### src/rtl/dmem_pkg.sv
// ---------------------------------------------------------------------------
// dmem_pkg
// Shared definitions for the data-memory responder: FSM state encoding,
// latency counter width and default geometry/latency.
// ---------------------------------------------------------------------------
package dmem_pkg;

    // Responder FSM: accept in IDLE, count down in WAIT, complete in DONE.
    typedef enum logic [1:0] {
        ST_IDLE = 2'd0,
        ST_WAIT = 2'd1,
        ST_DONE = 2'd2
    } dmem_state_e;

    // Wide enough for LATENCY-2 with LATENCY up to 15.
    localparam int unsigned CNT_W = 4;

    localparam int unsigned DEFAULT_LATENCY = 2;
    localparam int unsigned DEFAULT_DEPTH   = 64;

endpackage

### src/rtl/dmem_array.sv
// ---------------------------------------------------------------------------
// dmem_array
// DEPTH x 32-bit word storage with one synchronous write port and one
// combinational read port. The parent registers the read result.
//
// Ports:
//   clk_i      clock; writes happen on the rising edge
//   we_i       write enable
//   windex_i   word index for the write
//   wdata_i    write data
//   rindex_i   word index for the combinational read
//   rdata_o    read data (combinational from rindex_i)
// ---------------------------------------------------------------------------
module dmem_array
    import dmem_pkg::*;
#(
    parameter int unsigned DEPTH = DEFAULT_DEPTH
) (
    input  logic                     clk_i,
    input  logic                     we_i,
    input  logic [$clog2(DEPTH)-1:0] windex_i,
    input  logic [31:0]              wdata_i,
    input  logic [$clog2(DEPTH)-1:0] rindex_i,
    output logic [31:0]              rdata_o
);

    // No reset: contents survive a responder reset.
    logic [31:0] mem_q [DEPTH];

    always_ff @(posedge clk_i) begin
        if (we_i) begin
            mem_q[windex_i] <= wdata_i;
        end
    end

    assign rdata_o = mem_q[rindex_i];

endmodule

### src/rtl/dmem_responder.sv
// ---------------------------------------------------------------------------
// dmem_responder
// Data-memory responder for the Memory stage. Accepts one word load or store
// per request, holds it for a fixed LATENCY, then pulses MemReadyM for one
// cycle with registered ReadData / MemErrM. MemStallM holds the upstream
// pipeline while an access is outstanding.
//
// Ports:
//   clk         clock
//   reset       asynchronous active-low reset (memory contents kept)
//   MemReqM     access request, held by the requester through DONE
//   MemWriteM   1 = store, 0 = load (sampled at acceptance)
//   ALUOutM     byte address (sampled at acceptance)
//   WriteDataM  store data (sampled at acceptance)
//   ReadData    load result, registered, valid with MemReadyM
//   MemReadyM   one-cycle completion pulse
//   MemErrM     misaligned-access flag, valid with MemReadyM
//   MemStallM   MemReqM & ~MemReadyM
// ---------------------------------------------------------------------------
module dmem_responder
    import dmem_pkg::*;
#(
    parameter int unsigned DEPTH   = DEFAULT_DEPTH,
    parameter int unsigned LATENCY = DEFAULT_LATENCY
) (
    input  logic        clk,
    input  logic        reset,
    input  logic        MemReqM,
    input  logic        MemWriteM,
    input  logic [31:0] ALUOutM,
    input  logic [31:0] WriteDataM,
    output logic [31:0] ReadData,
    output logic        MemReadyM,
    output logic        MemErrM,
    output logic        MemStallM
);

    localparam int unsigned IDX_W = $clog2(DEPTH);
    // Only the word index and byte offset of the address are kept.
    localparam int unsigned AW    = IDX_W + 2;
    localparam logic [CNT_W-1:0] CNT_INIT = CNT_W'((LATENCY > 1) ? (LATENCY - 2) : 0);

    if (LATENCY < 1 || LATENCY > 15) begin : g_bad_latency
        $error("dmem_responder: LATENCY must be in 1..15");
    end
    if (DEPTH < 4 || DEPTH > 4096 || (DEPTH & (DEPTH - 1)) != 0) begin : g_bad_depth
        $error("dmem_responder: DEPTH must be a power of two in 4..4096");
    end

    // -----------------------------------------------------------------------
    // State
    // -----------------------------------------------------------------------
    dmem_state_e      state_q, state_d;
    logic [CNT_W-1:0] cnt_q, cnt_d;
    logic [AW-1:0]    addr_q, addr_d;
    logic [31:0]      wdata_q, wdata_d;
    logic             write_q, write_d;
    logic [31:0]      rdata_q, rdata_d;
    logic             err_q, err_d;

    // -----------------------------------------------------------------------
    // Access selection
    // With LATENCY=1 the access completes on the acceptance edge, so the live
    // inputs must drive the read and the alignment check while in IDLE.
    // -----------------------------------------------------------------------
    logic [AW-1:0]    acc_addr;
    logic             acc_write;
    logic             acc_misaligned;
    logic [IDX_W-1:0] rindex;
    logic [31:0]      arr_rdata;
    logic             complete;

    assign acc_addr       = (state_q == ST_IDLE) ? ALUOutM[AW-1:0] : addr_q;
    assign acc_write      = (state_q == ST_IDLE) ? MemWriteM : write_q;
    assign acc_misaligned = (acc_addr[1:0] != 2'b00);
    assign rindex         = acc_addr[AW-1:2];

    // Upper address bits wrap by design.
    logic unused_addr;
    assign unused_addr = ^ALUOutM[31:AW];

    // -----------------------------------------------------------------------
    // Storage. The store commits on the edge that ends DONE, which is never
    // the same edge as the next acceptance.
    // -----------------------------------------------------------------------
    logic arr_we;
    assign arr_we = (state_q == ST_DONE) && write_q && (addr_q[1:0] == 2'b00);

    dmem_array #(
        .DEPTH (DEPTH)
    ) u_array (
        .clk_i    (clk),
        .we_i     (arr_we),
        .windex_i (addr_q[AW-1:2]),
        .wdata_i  (wdata_q),
        .rindex_i (rindex),
        .rdata_o  (arr_rdata)
    );

    // -----------------------------------------------------------------------
    // Next state
    // -----------------------------------------------------------------------
    always_comb begin
        state_d  = state_q;
        cnt_d    = cnt_q;
        addr_d   = addr_q;
        wdata_d  = wdata_q;
        write_d  = write_q;
        rdata_d  = rdata_q;
        err_d    = err_q;
        complete = 1'b0;

        unique case (state_q)
            ST_IDLE: begin
                if (MemReqM) begin
                    addr_d  = ALUOutM[AW-1:0];
                    wdata_d = WriteDataM;
                    write_d = MemWriteM;
                    if (LATENCY == 1) begin
                        state_d  = ST_DONE;
                        complete = 1'b1;
                    end else begin
                        state_d = ST_WAIT;
                        cnt_d   = CNT_INIT;
                    end
                end
            end
            ST_WAIT: begin
                if (cnt_q == '0) begin
                    state_d  = ST_DONE;
                    complete = 1'b1;
                end else begin
                    cnt_d = cnt_q - CNT_W'(1);
                end
            end
            ST_DONE: begin
                state_d = ST_IDLE;
            end
            default: begin
                state_d = ST_IDLE;
            end
        endcase

        // Result registers update only on DONE entry and hold until the next.
        if (complete) begin
            err_d   = acc_misaligned;
            rdata_d = (acc_write || acc_misaligned) ? 32'h0 : arr_rdata;
        end
    end

    always_ff @(posedge clk or negedge reset) begin
        if (!reset) begin
            state_q <= ST_IDLE;
            cnt_q   <= '0;
            addr_q  <= '0;
            wdata_q <= '0;
            write_q <= 1'b0;
            rdata_q <= '0;
            err_q   <= 1'b0;
        end else begin
            state_q <= state_d;
            cnt_q   <= cnt_d;
            addr_q  <= addr_d;
            wdata_q <= wdata_d;
            write_q <= write_d;
            rdata_q <= rdata_d;
            err_q   <= err_d;
        end
    end

    // -----------------------------------------------------------------------
    // Outputs
    // -----------------------------------------------------------------------
    assign ReadData  = rdata_q;
    assign MemErrM   = err_q;
    assign MemReadyM = (state_q == ST_DONE);
    assign MemStallM = MemReqM & ~MemReadyM;

endmodule
### config.mk
export PLATFORM = asap7
export DESIGN_NAME = dmem_responder
export DESIGN_NICKNAME = d
export VERILOG_FILES = /design/src/rtl/dmem_pkg.sv /design/src/rtl/dmem_array.sv /design/src/rtl/dmem_responder.sv
export SDC_FILE = /design/constraint.sdc
export NUM_CORES = 2
export LEC_CHECK = 0
export ABC_AREA = 1
export BUFFER_PORTS_ARGS = -buffer_cell BUFx2_ASAP7_75t_R
export CAP_MARGIN = 20
export CORE_MARGIN = 1.2
export CORE_UTILIZATION = 50
export CORNER = TC
export CTS_BUF_LIST = BUFx2_ASAP7_75t_R
export CTS_CLUSTER_SIZE = 16
export DETAILED_ROUTE_END_ITERATION = 10
export PLACE_DENSITY = 0.7
export RECOVER_POWER = 50
export SLEW_MARGIN = 20
export SYNTH_ARGS = -nofsm -noshare
export SYNTH_HDL_FRONTEND = slang
export SYNTH_SLANG_ARGS = --single-unit
### constraint.sdc
# times in ps, capacitances in fF
create_clock -name clk -period 357 [get_ports clk]
set_input_delay 17.85 -clock clk [delete_from_list [all_inputs] [get_ports clk]]
set_output_delay 17.85 -clock clk [all_outputs]
set_load 2 [all_outputs]
-- Word level (Yosys, flattened, before mapping)
Memories as Yosys holds them, arrays and structs flattened.
Index checks and enable logic that the tools add are counted.
- register bits after elaboration: 80
- memory bits (writable): 2048
- input port bits: 68
- output and inout port bits: 35
- word-level logic and storage cells: 40
- memories: 1
- add/subtract/negate cells: 1
- eq/ne operators: 5
- mux-type cells: 13
- bitwise gates (word level): 2
- reductions and logical operators: 11
- memory list (memory ; words ; width ; read ports ; clocked after memory_dff ; wr ports ; RTL line ; source):
    u_array.mem_q ; 64 ; 32 ; 1 ; 0 ; 1 ; dmem_array.sv:28 ; logic [31:0] mem_q [DEPTH];
- operator list (operator ; number):
    two-way mux 32 bit ; 1
    two-way mux 4 bit ; 2
    two-way mux 8 bit ; 1
    one-hot mux 4 bit (2 select lines) ; 1
    inequality test 2 bit, second input constant ; 3
    two-way mux 1 bit ; 5
    logical NOT 2 bit ; 2
    logical NOT 4 bit ; 1
    two-way mux 2 bit ; 2
    one-hot mux 2 bit (2 select lines) ; 1
    AND reduction 2 bit ; 2
    nonzero test 2 bit ; 2
    subtractor 4 x 1 -> 4 bit, second input constant ; 1
    AND reduction 3 bit ; 1
    == test 2 x 1 -> 1 bit, second input constant ; 1
    == test 2 bit, second input constant ; 1
    logical AND 1 bit ; 2
    bitwise AND 1 bit ; 1
    logical OR 1 bit ; 1
    NOT 1 bit ; 1

-- Logic depth before layout (Yosys ltp)
- word-level depth: 5
- depth in mapped cells: 15
- gate-level depth less buffers: 10

-- By module
A second synthesis with hierarchy kept.
- cell total of the unflattened synthesis: 12086
- area total of the unflattened synthesis: 1549.125 um^2
- by module, submodules not included (module ; instances ; cells an instance ; area each (um^2) ; sequential area each (um^2)):
    dmem_array ; 1 ; 11676 ; 1489.201 ; 597.197
    dmem_responder ; 1 ; 410 ; 59.924 ; 30.326

-- Worst setup path after synthesis
No wires, ideal clock.
- path kind: register to register
- from: register state_q[1]
- to: register rdata_q[26], in the netlist ReadData[26]
- library setup time: 25.4 ps
- arrival time: 362.3 ps
- required time: 331.6 ps
- setup slack: -30.7 ps
- cell stages (with the launch flop): 16
- buffers on the path: 5
- period minus slack after synthesis: 387.7 ps
- cell sequence: DFFASRHQNx1 > BUFx4f > NAND2x1 > BUFx3 > INVx1 > AO21x1 > BUFx3 > INVx2 > BUFx3 > BUFx3 > OAI21x1 > AOI21x1 > OAI21x1 > NAND2x1 > OAI21x1 > OAI21x1
- word-level cells in the longest chain between the ends: 5
- elaborated cells on any way between the ends: 9
- those cells by class: eq/ne (1); mux (4); reduce/logical (3); memory (1)
- RTL lines (element ; RTL line ; source):
    from (decl) ; dmem_responder.sv:53 ; dmem_state_e state_q, state_d;
    from (signal assigned) ; dmem_responder.sv:161 ; state_q <= state_d;
    parallel branches: the longest is 5 deep, another holds memory (64 x 32 bit) ; - ;
    to (signal assigned) ; dmem_responder.sv:166 ; rdata_q <= rdata_d;
    to (decl) ; dmem_responder.sv:58 ; logic [31:0] rdata_q, rdata_d;
Several ways; the timed one is not identified.
A chain may end at the register's enable or synchronous reset.

-- Final worst setup path
- from: register state_q[0]
- to: register rdata_q[5], in the netlist ReadData[5]
The elaborated chain is that of the path after synthesis.

==> results summary <==
The run finished, with violations left. The checks that failed: setup timing. In this run the clock root is driven by a BUFx2_ASAP7_75t_R. The initial core utilization is 50.25%. The slowest stage of the critical path belongs to the cell DFFASRHQNx1_ASAP7_75t_R.

For this run, design rule violations remaining after detail routing come to 0. The number of fill cells came out at 14950. The final count of hold timing violations is 0. The aggregate global-route resource usage is 14.30%. The setup path with the least slack is of type register to register. The wire length of the first global-routing pass is 61.04 mm. The clock tree synthesis step divided the H-tree into 5 levels. The worst clock skew on the final layout is 25.39 ps. The post-layout utilization of the core is 56.47%. The cell leakage power came out at 1652 nW. The data arrival time of the critical path is 585 ps. The number of ports placed on the die boundary came out at 103. After legalization and detailed placement, the total HPWL measured 27.69 mm. The total routed wirelength is 42.83 mm.

The largest driver fanout on the critical path is 25. The vertical die dimension came out at 58.48 microns. The worst register-to-register path has a depth of 12. The post-CTS clock slew at the launch and capture registers of the worst setup and hold paths is 29 ps. The data required time at the worst endpoint came out at 509 ps. The largest stage delay on the critical path is 71 ps. The top cell types in the final layout, fill and taps aside, are NOR2x1_ASAP7_75t_R, AO21x1_ASAP7_75t_R, DFFHQNx1_ASAP7_75t_R. The count of nets left with antenna violations after detail routing came out at 0. The signal on the critical path passes through BUFx6f -> AOI21x1 -> NOR2x2 -> BUFx3 -> BUFx6f -> NAND2x1 -> NAND2x1 -> AOI21x1 -> OAI21x1 -> AOI21x1 -> NOR3x1 -> OAI21x1. The full die area came out at 0.003420 sq mm.

Counting every sink on the clock net gives 2128. The worst register-to-register path begins at state_q[0]. The final critical delay including setup and external delays is 433.4 ps. The detailed router placed 116400 vias in this run.

In this run, placement finished with an instance count of 13180. The number of cells produced by synthesis is 12530. The total of warnings raised by yosys is 1. The via count of the first global-routing pass came out at 102000.

Derived from the worst setup path, the maximum achievable clock frequency is 2.307 GHz. The synthesized netlist contains 27 unique library cells. The worst setup path is launched from a register.

The number of clock buffers added by TritonCTS is 376. The synthesized area per cell is 0.1255 sq um. Once routing completed, OpenROAD measured the worst setup slack at -76.39 ps. The initialized floorplan defines 207 standard-cell rows. In this run the worst setup path terminates at ReadData[5].

The leftover overflow at the end of global routing came out at 0. The number of maximum-capacitance violations is 0. The average vias per placed instance came out at 8.050. At the pin with the least slew margin, the transition time is 252.5 ps.

In the finished design, the share of the clock period the worst path needs comes to 121.4%. At the end of routability-driven placement, the weighted congestion stood at 0.6059. The post-synthesis sequential area ratio came out at 39.90%. The worst setup path is captured at a register. Entering global routing, the biggest net connects 65 pins. Setup repair after global routing could not meet its margin everywhere. The deepest clock path buffer count came out at 4. The placement-stage worst setup slack came out at -75.14 ps. The growth of design area from synthesis to finish came out at 12.39%.

Leaving out fill and tap cells, the most frequent cell in the layout is NOR2x1_ASAP7_75t_R. The routed length per placed instance came out at 2.963 microns. The number of search-and-repair iterations in the first detailed-routing pass came out at 5. The type of the worst min-delay path is input pin to register. The share of layout cells above drive strength 1 came out at 18.31%.

The final standard cell count with taps included and fillers excluded is 14450. The total of buffers placed on input and output ports came out at 78. The final max-slew violation count came to 0. The maximum ir drop on the vdd rail came out at 9194 uV. The core region is 0.003130 sq mm.

TritonCTS built the clock tree. The cell area power density is 21030 mW/mm^2. The detailed router finished its first iteration with 2304 violations. The final instance area is 0.001767 sq mm. The endpoint of the most critical register-to-register path is ReadData[5]. Measured against its own limit, the worst slew margin works out to 21.11%.

The cell area after synthesis came out at 0.001573 sq mm. The flop-to-flop setup slack is -76 ps. The net count of the finished layout is 13630. The horizontal die dimension came out at 58.48 microns. The number of failing setup endpoints in the final timing report is 1882. The placed standard-cell area came out at 0.001643 sq mm. Tracing the worst setup path back leads to its startpoint at state_q[0]. The source-to-sink clock delay at the later pin of the worst-skew pair came out at 186 ps. In this run, synthesis produced a sequential element count of 2128.

The final antenna diode count is 0. Counting stages on the worst path, the most repeated cell is AOI21x1_ASAP7_75t_R.
==> critical path: cells and delay by family, from the launching register on <==
kind                   cells  cell delay, ps
buffers and inverters      3             105
and+or+nand+nor            4             101
AOI/OAI and AO/OA          5              96
DFF                        1              71
==> power breakdown <==
part	switching [mW]	total, mW	internal, mW
sequential	0.695	9.23	8.54
clock	2.67	4.31	1.64
combinational	14.8	23.6	8.79
total	18.2	37.2	19.0
==> worst min path at each step <==
stage / to / depth (start not counted) / start
floorplan: MemErrM / 0 / reset
CTS: wdata_q[14] / 12 / WriteDataM[14]
finish: addr_q[3] / 10 / ALUOutM[3]
detailed placement: wdata_q[28] / 2 / WriteDataM[28]
global placement: wdata_q[9] / 2 / WriteDataM[9]
global route: wdata_q[14] / 12 / WriteDataM[14]
==> synth_stat cells <==
library cell,number,share of area (%)
BUFx4f_ASAP7_75t_R,9,0.067
AND2x2_ASAP7_75t_R,6,0.033
NOR2x2_ASAP7_75t_R,52,0.48
AO21x1_ASAP7_75t_R,2099,12
AOI211x1_ASAP7_75t_R,1,0.011
INVx2_ASAP7_75t_R,1,0.0037
NAND2x1_ASAP7_75t_R,502,2.8
NOR2x1_ASAP7_75t_R,2652,15
BUFx2_ASAP7_75t_R,1009,4.7
AOI21x1_ASAP7_75t_R,1302,9.7
AO32x1_ASAP7_75t_R,2,0.015
BUFx5_ASAP7_75t_R,6,0.045
AND3x1_ASAP7_75t_R,16,0.089
OA21x2_ASAP7_75t_R,2,0.013
NAND2x2_ASAP7_75t_R,2,0.019
OR4x1_ASAP7_75t_R,1,0.0065
BUFx4_ASAP7_75t_R,9,0.058
DFFHQNx1_ASAP7_75t_R,2048,38
BUFx6f_ASAP7_75t_R,5,0.046
DFFASRHQNx1_ASAP7_75t_R,80,1.9
OR3x1_ASAP7_75t_R,8,0.045
OAI21x1_ASAP7_75t_R,1615,12
BUFx3_ASAP7_75t_R,102,0.57
INVx1_ASAP7_75t_R,958,2.7
NOR3x1_ASAP7_75t_R,25,0.25
TIEHIx1_ASAP7_75t_R,1,0.0028
NAND3x1_ASAP7_75t_R,14,0.14
==> cell type report <==
type                    instances  area, sq um  area share [%]
tie cells                      80        3.499          0.1980
flip-flops and latches       2128        627.5           35.51
clock buffers                 581        42.35           2.396
well taps                     623        18.17           1.028
clock inverters                62        3.878          0.2194
repair buffers               1721        208.3           11.79
multi-input cells            8299        820.9           46.44
inverters                     959        42.75           2.419
repair inverters                1      0.08748        0.004950
==> what timing repair did <==
item	in CTS	in global routing
setup endpoints to repair	2003	1963
endpoints found under the hold margin	159	4
setup buffers	55	71
pin swaps	71	38
hold buffers	436	4
resized for setup	254	159
gates cloned	26	42
==> sequential cells by signal, summed over array words and instances, names as in the netlist <==
register       cells
u_array.mem_q   2048
MemErrM            1
state_q            2
addr_q             8
cnt_q              4
ReadData          32
write_q            1
wdata_q           32
==> logic make-up (layout without fill, tap and decap cells) <==
logic type | Yosys count | count (layout) | share of synthesized area (%)
other | 1 | 80 | 0.002781
and+or+nand+nor | 3278 | 3278 | 18.62
DFF | 2128 | 2128 | 39.90
AOI/OAI and AO/OA | 5021 | 5021 | 33.35
buffers and inverters | 2099 | 3324 | 8.129
==> layer usage <==
| metal | GRT usage, % | up-vias | wire (microns) |
|---|---|---|---|
| M7 | 0.1800 | - | 67 |
| M6 | 0.01260 | 25 | 12 |
| M5 | 3.425 | 33 | 1533 |
| M4 | 3.688 | 1135 | 5701 |
| M3 | 29.08 | 8324 | 20680 |
| M2 | 33.37 | 64010 | 14830 |
| M1 | - | 42830 | - |
==> per-stage QoR <==
stage | hold WS (ps) | setup TNS [ps] | total power [mW]
after floorplan | -3.313 | -28.08 | 27.41
after global placement | 42.47 | -23690 | 31.29
after detailed placement | 42.79 | -21888 | 31.48
after CTS | 0.03568 | -15397 | 36.47
after global routing | 0.1535 | -57651 | 38.32
final | 26.25 | -48206 | 37.17
Power figures use the tool's default switching activity.
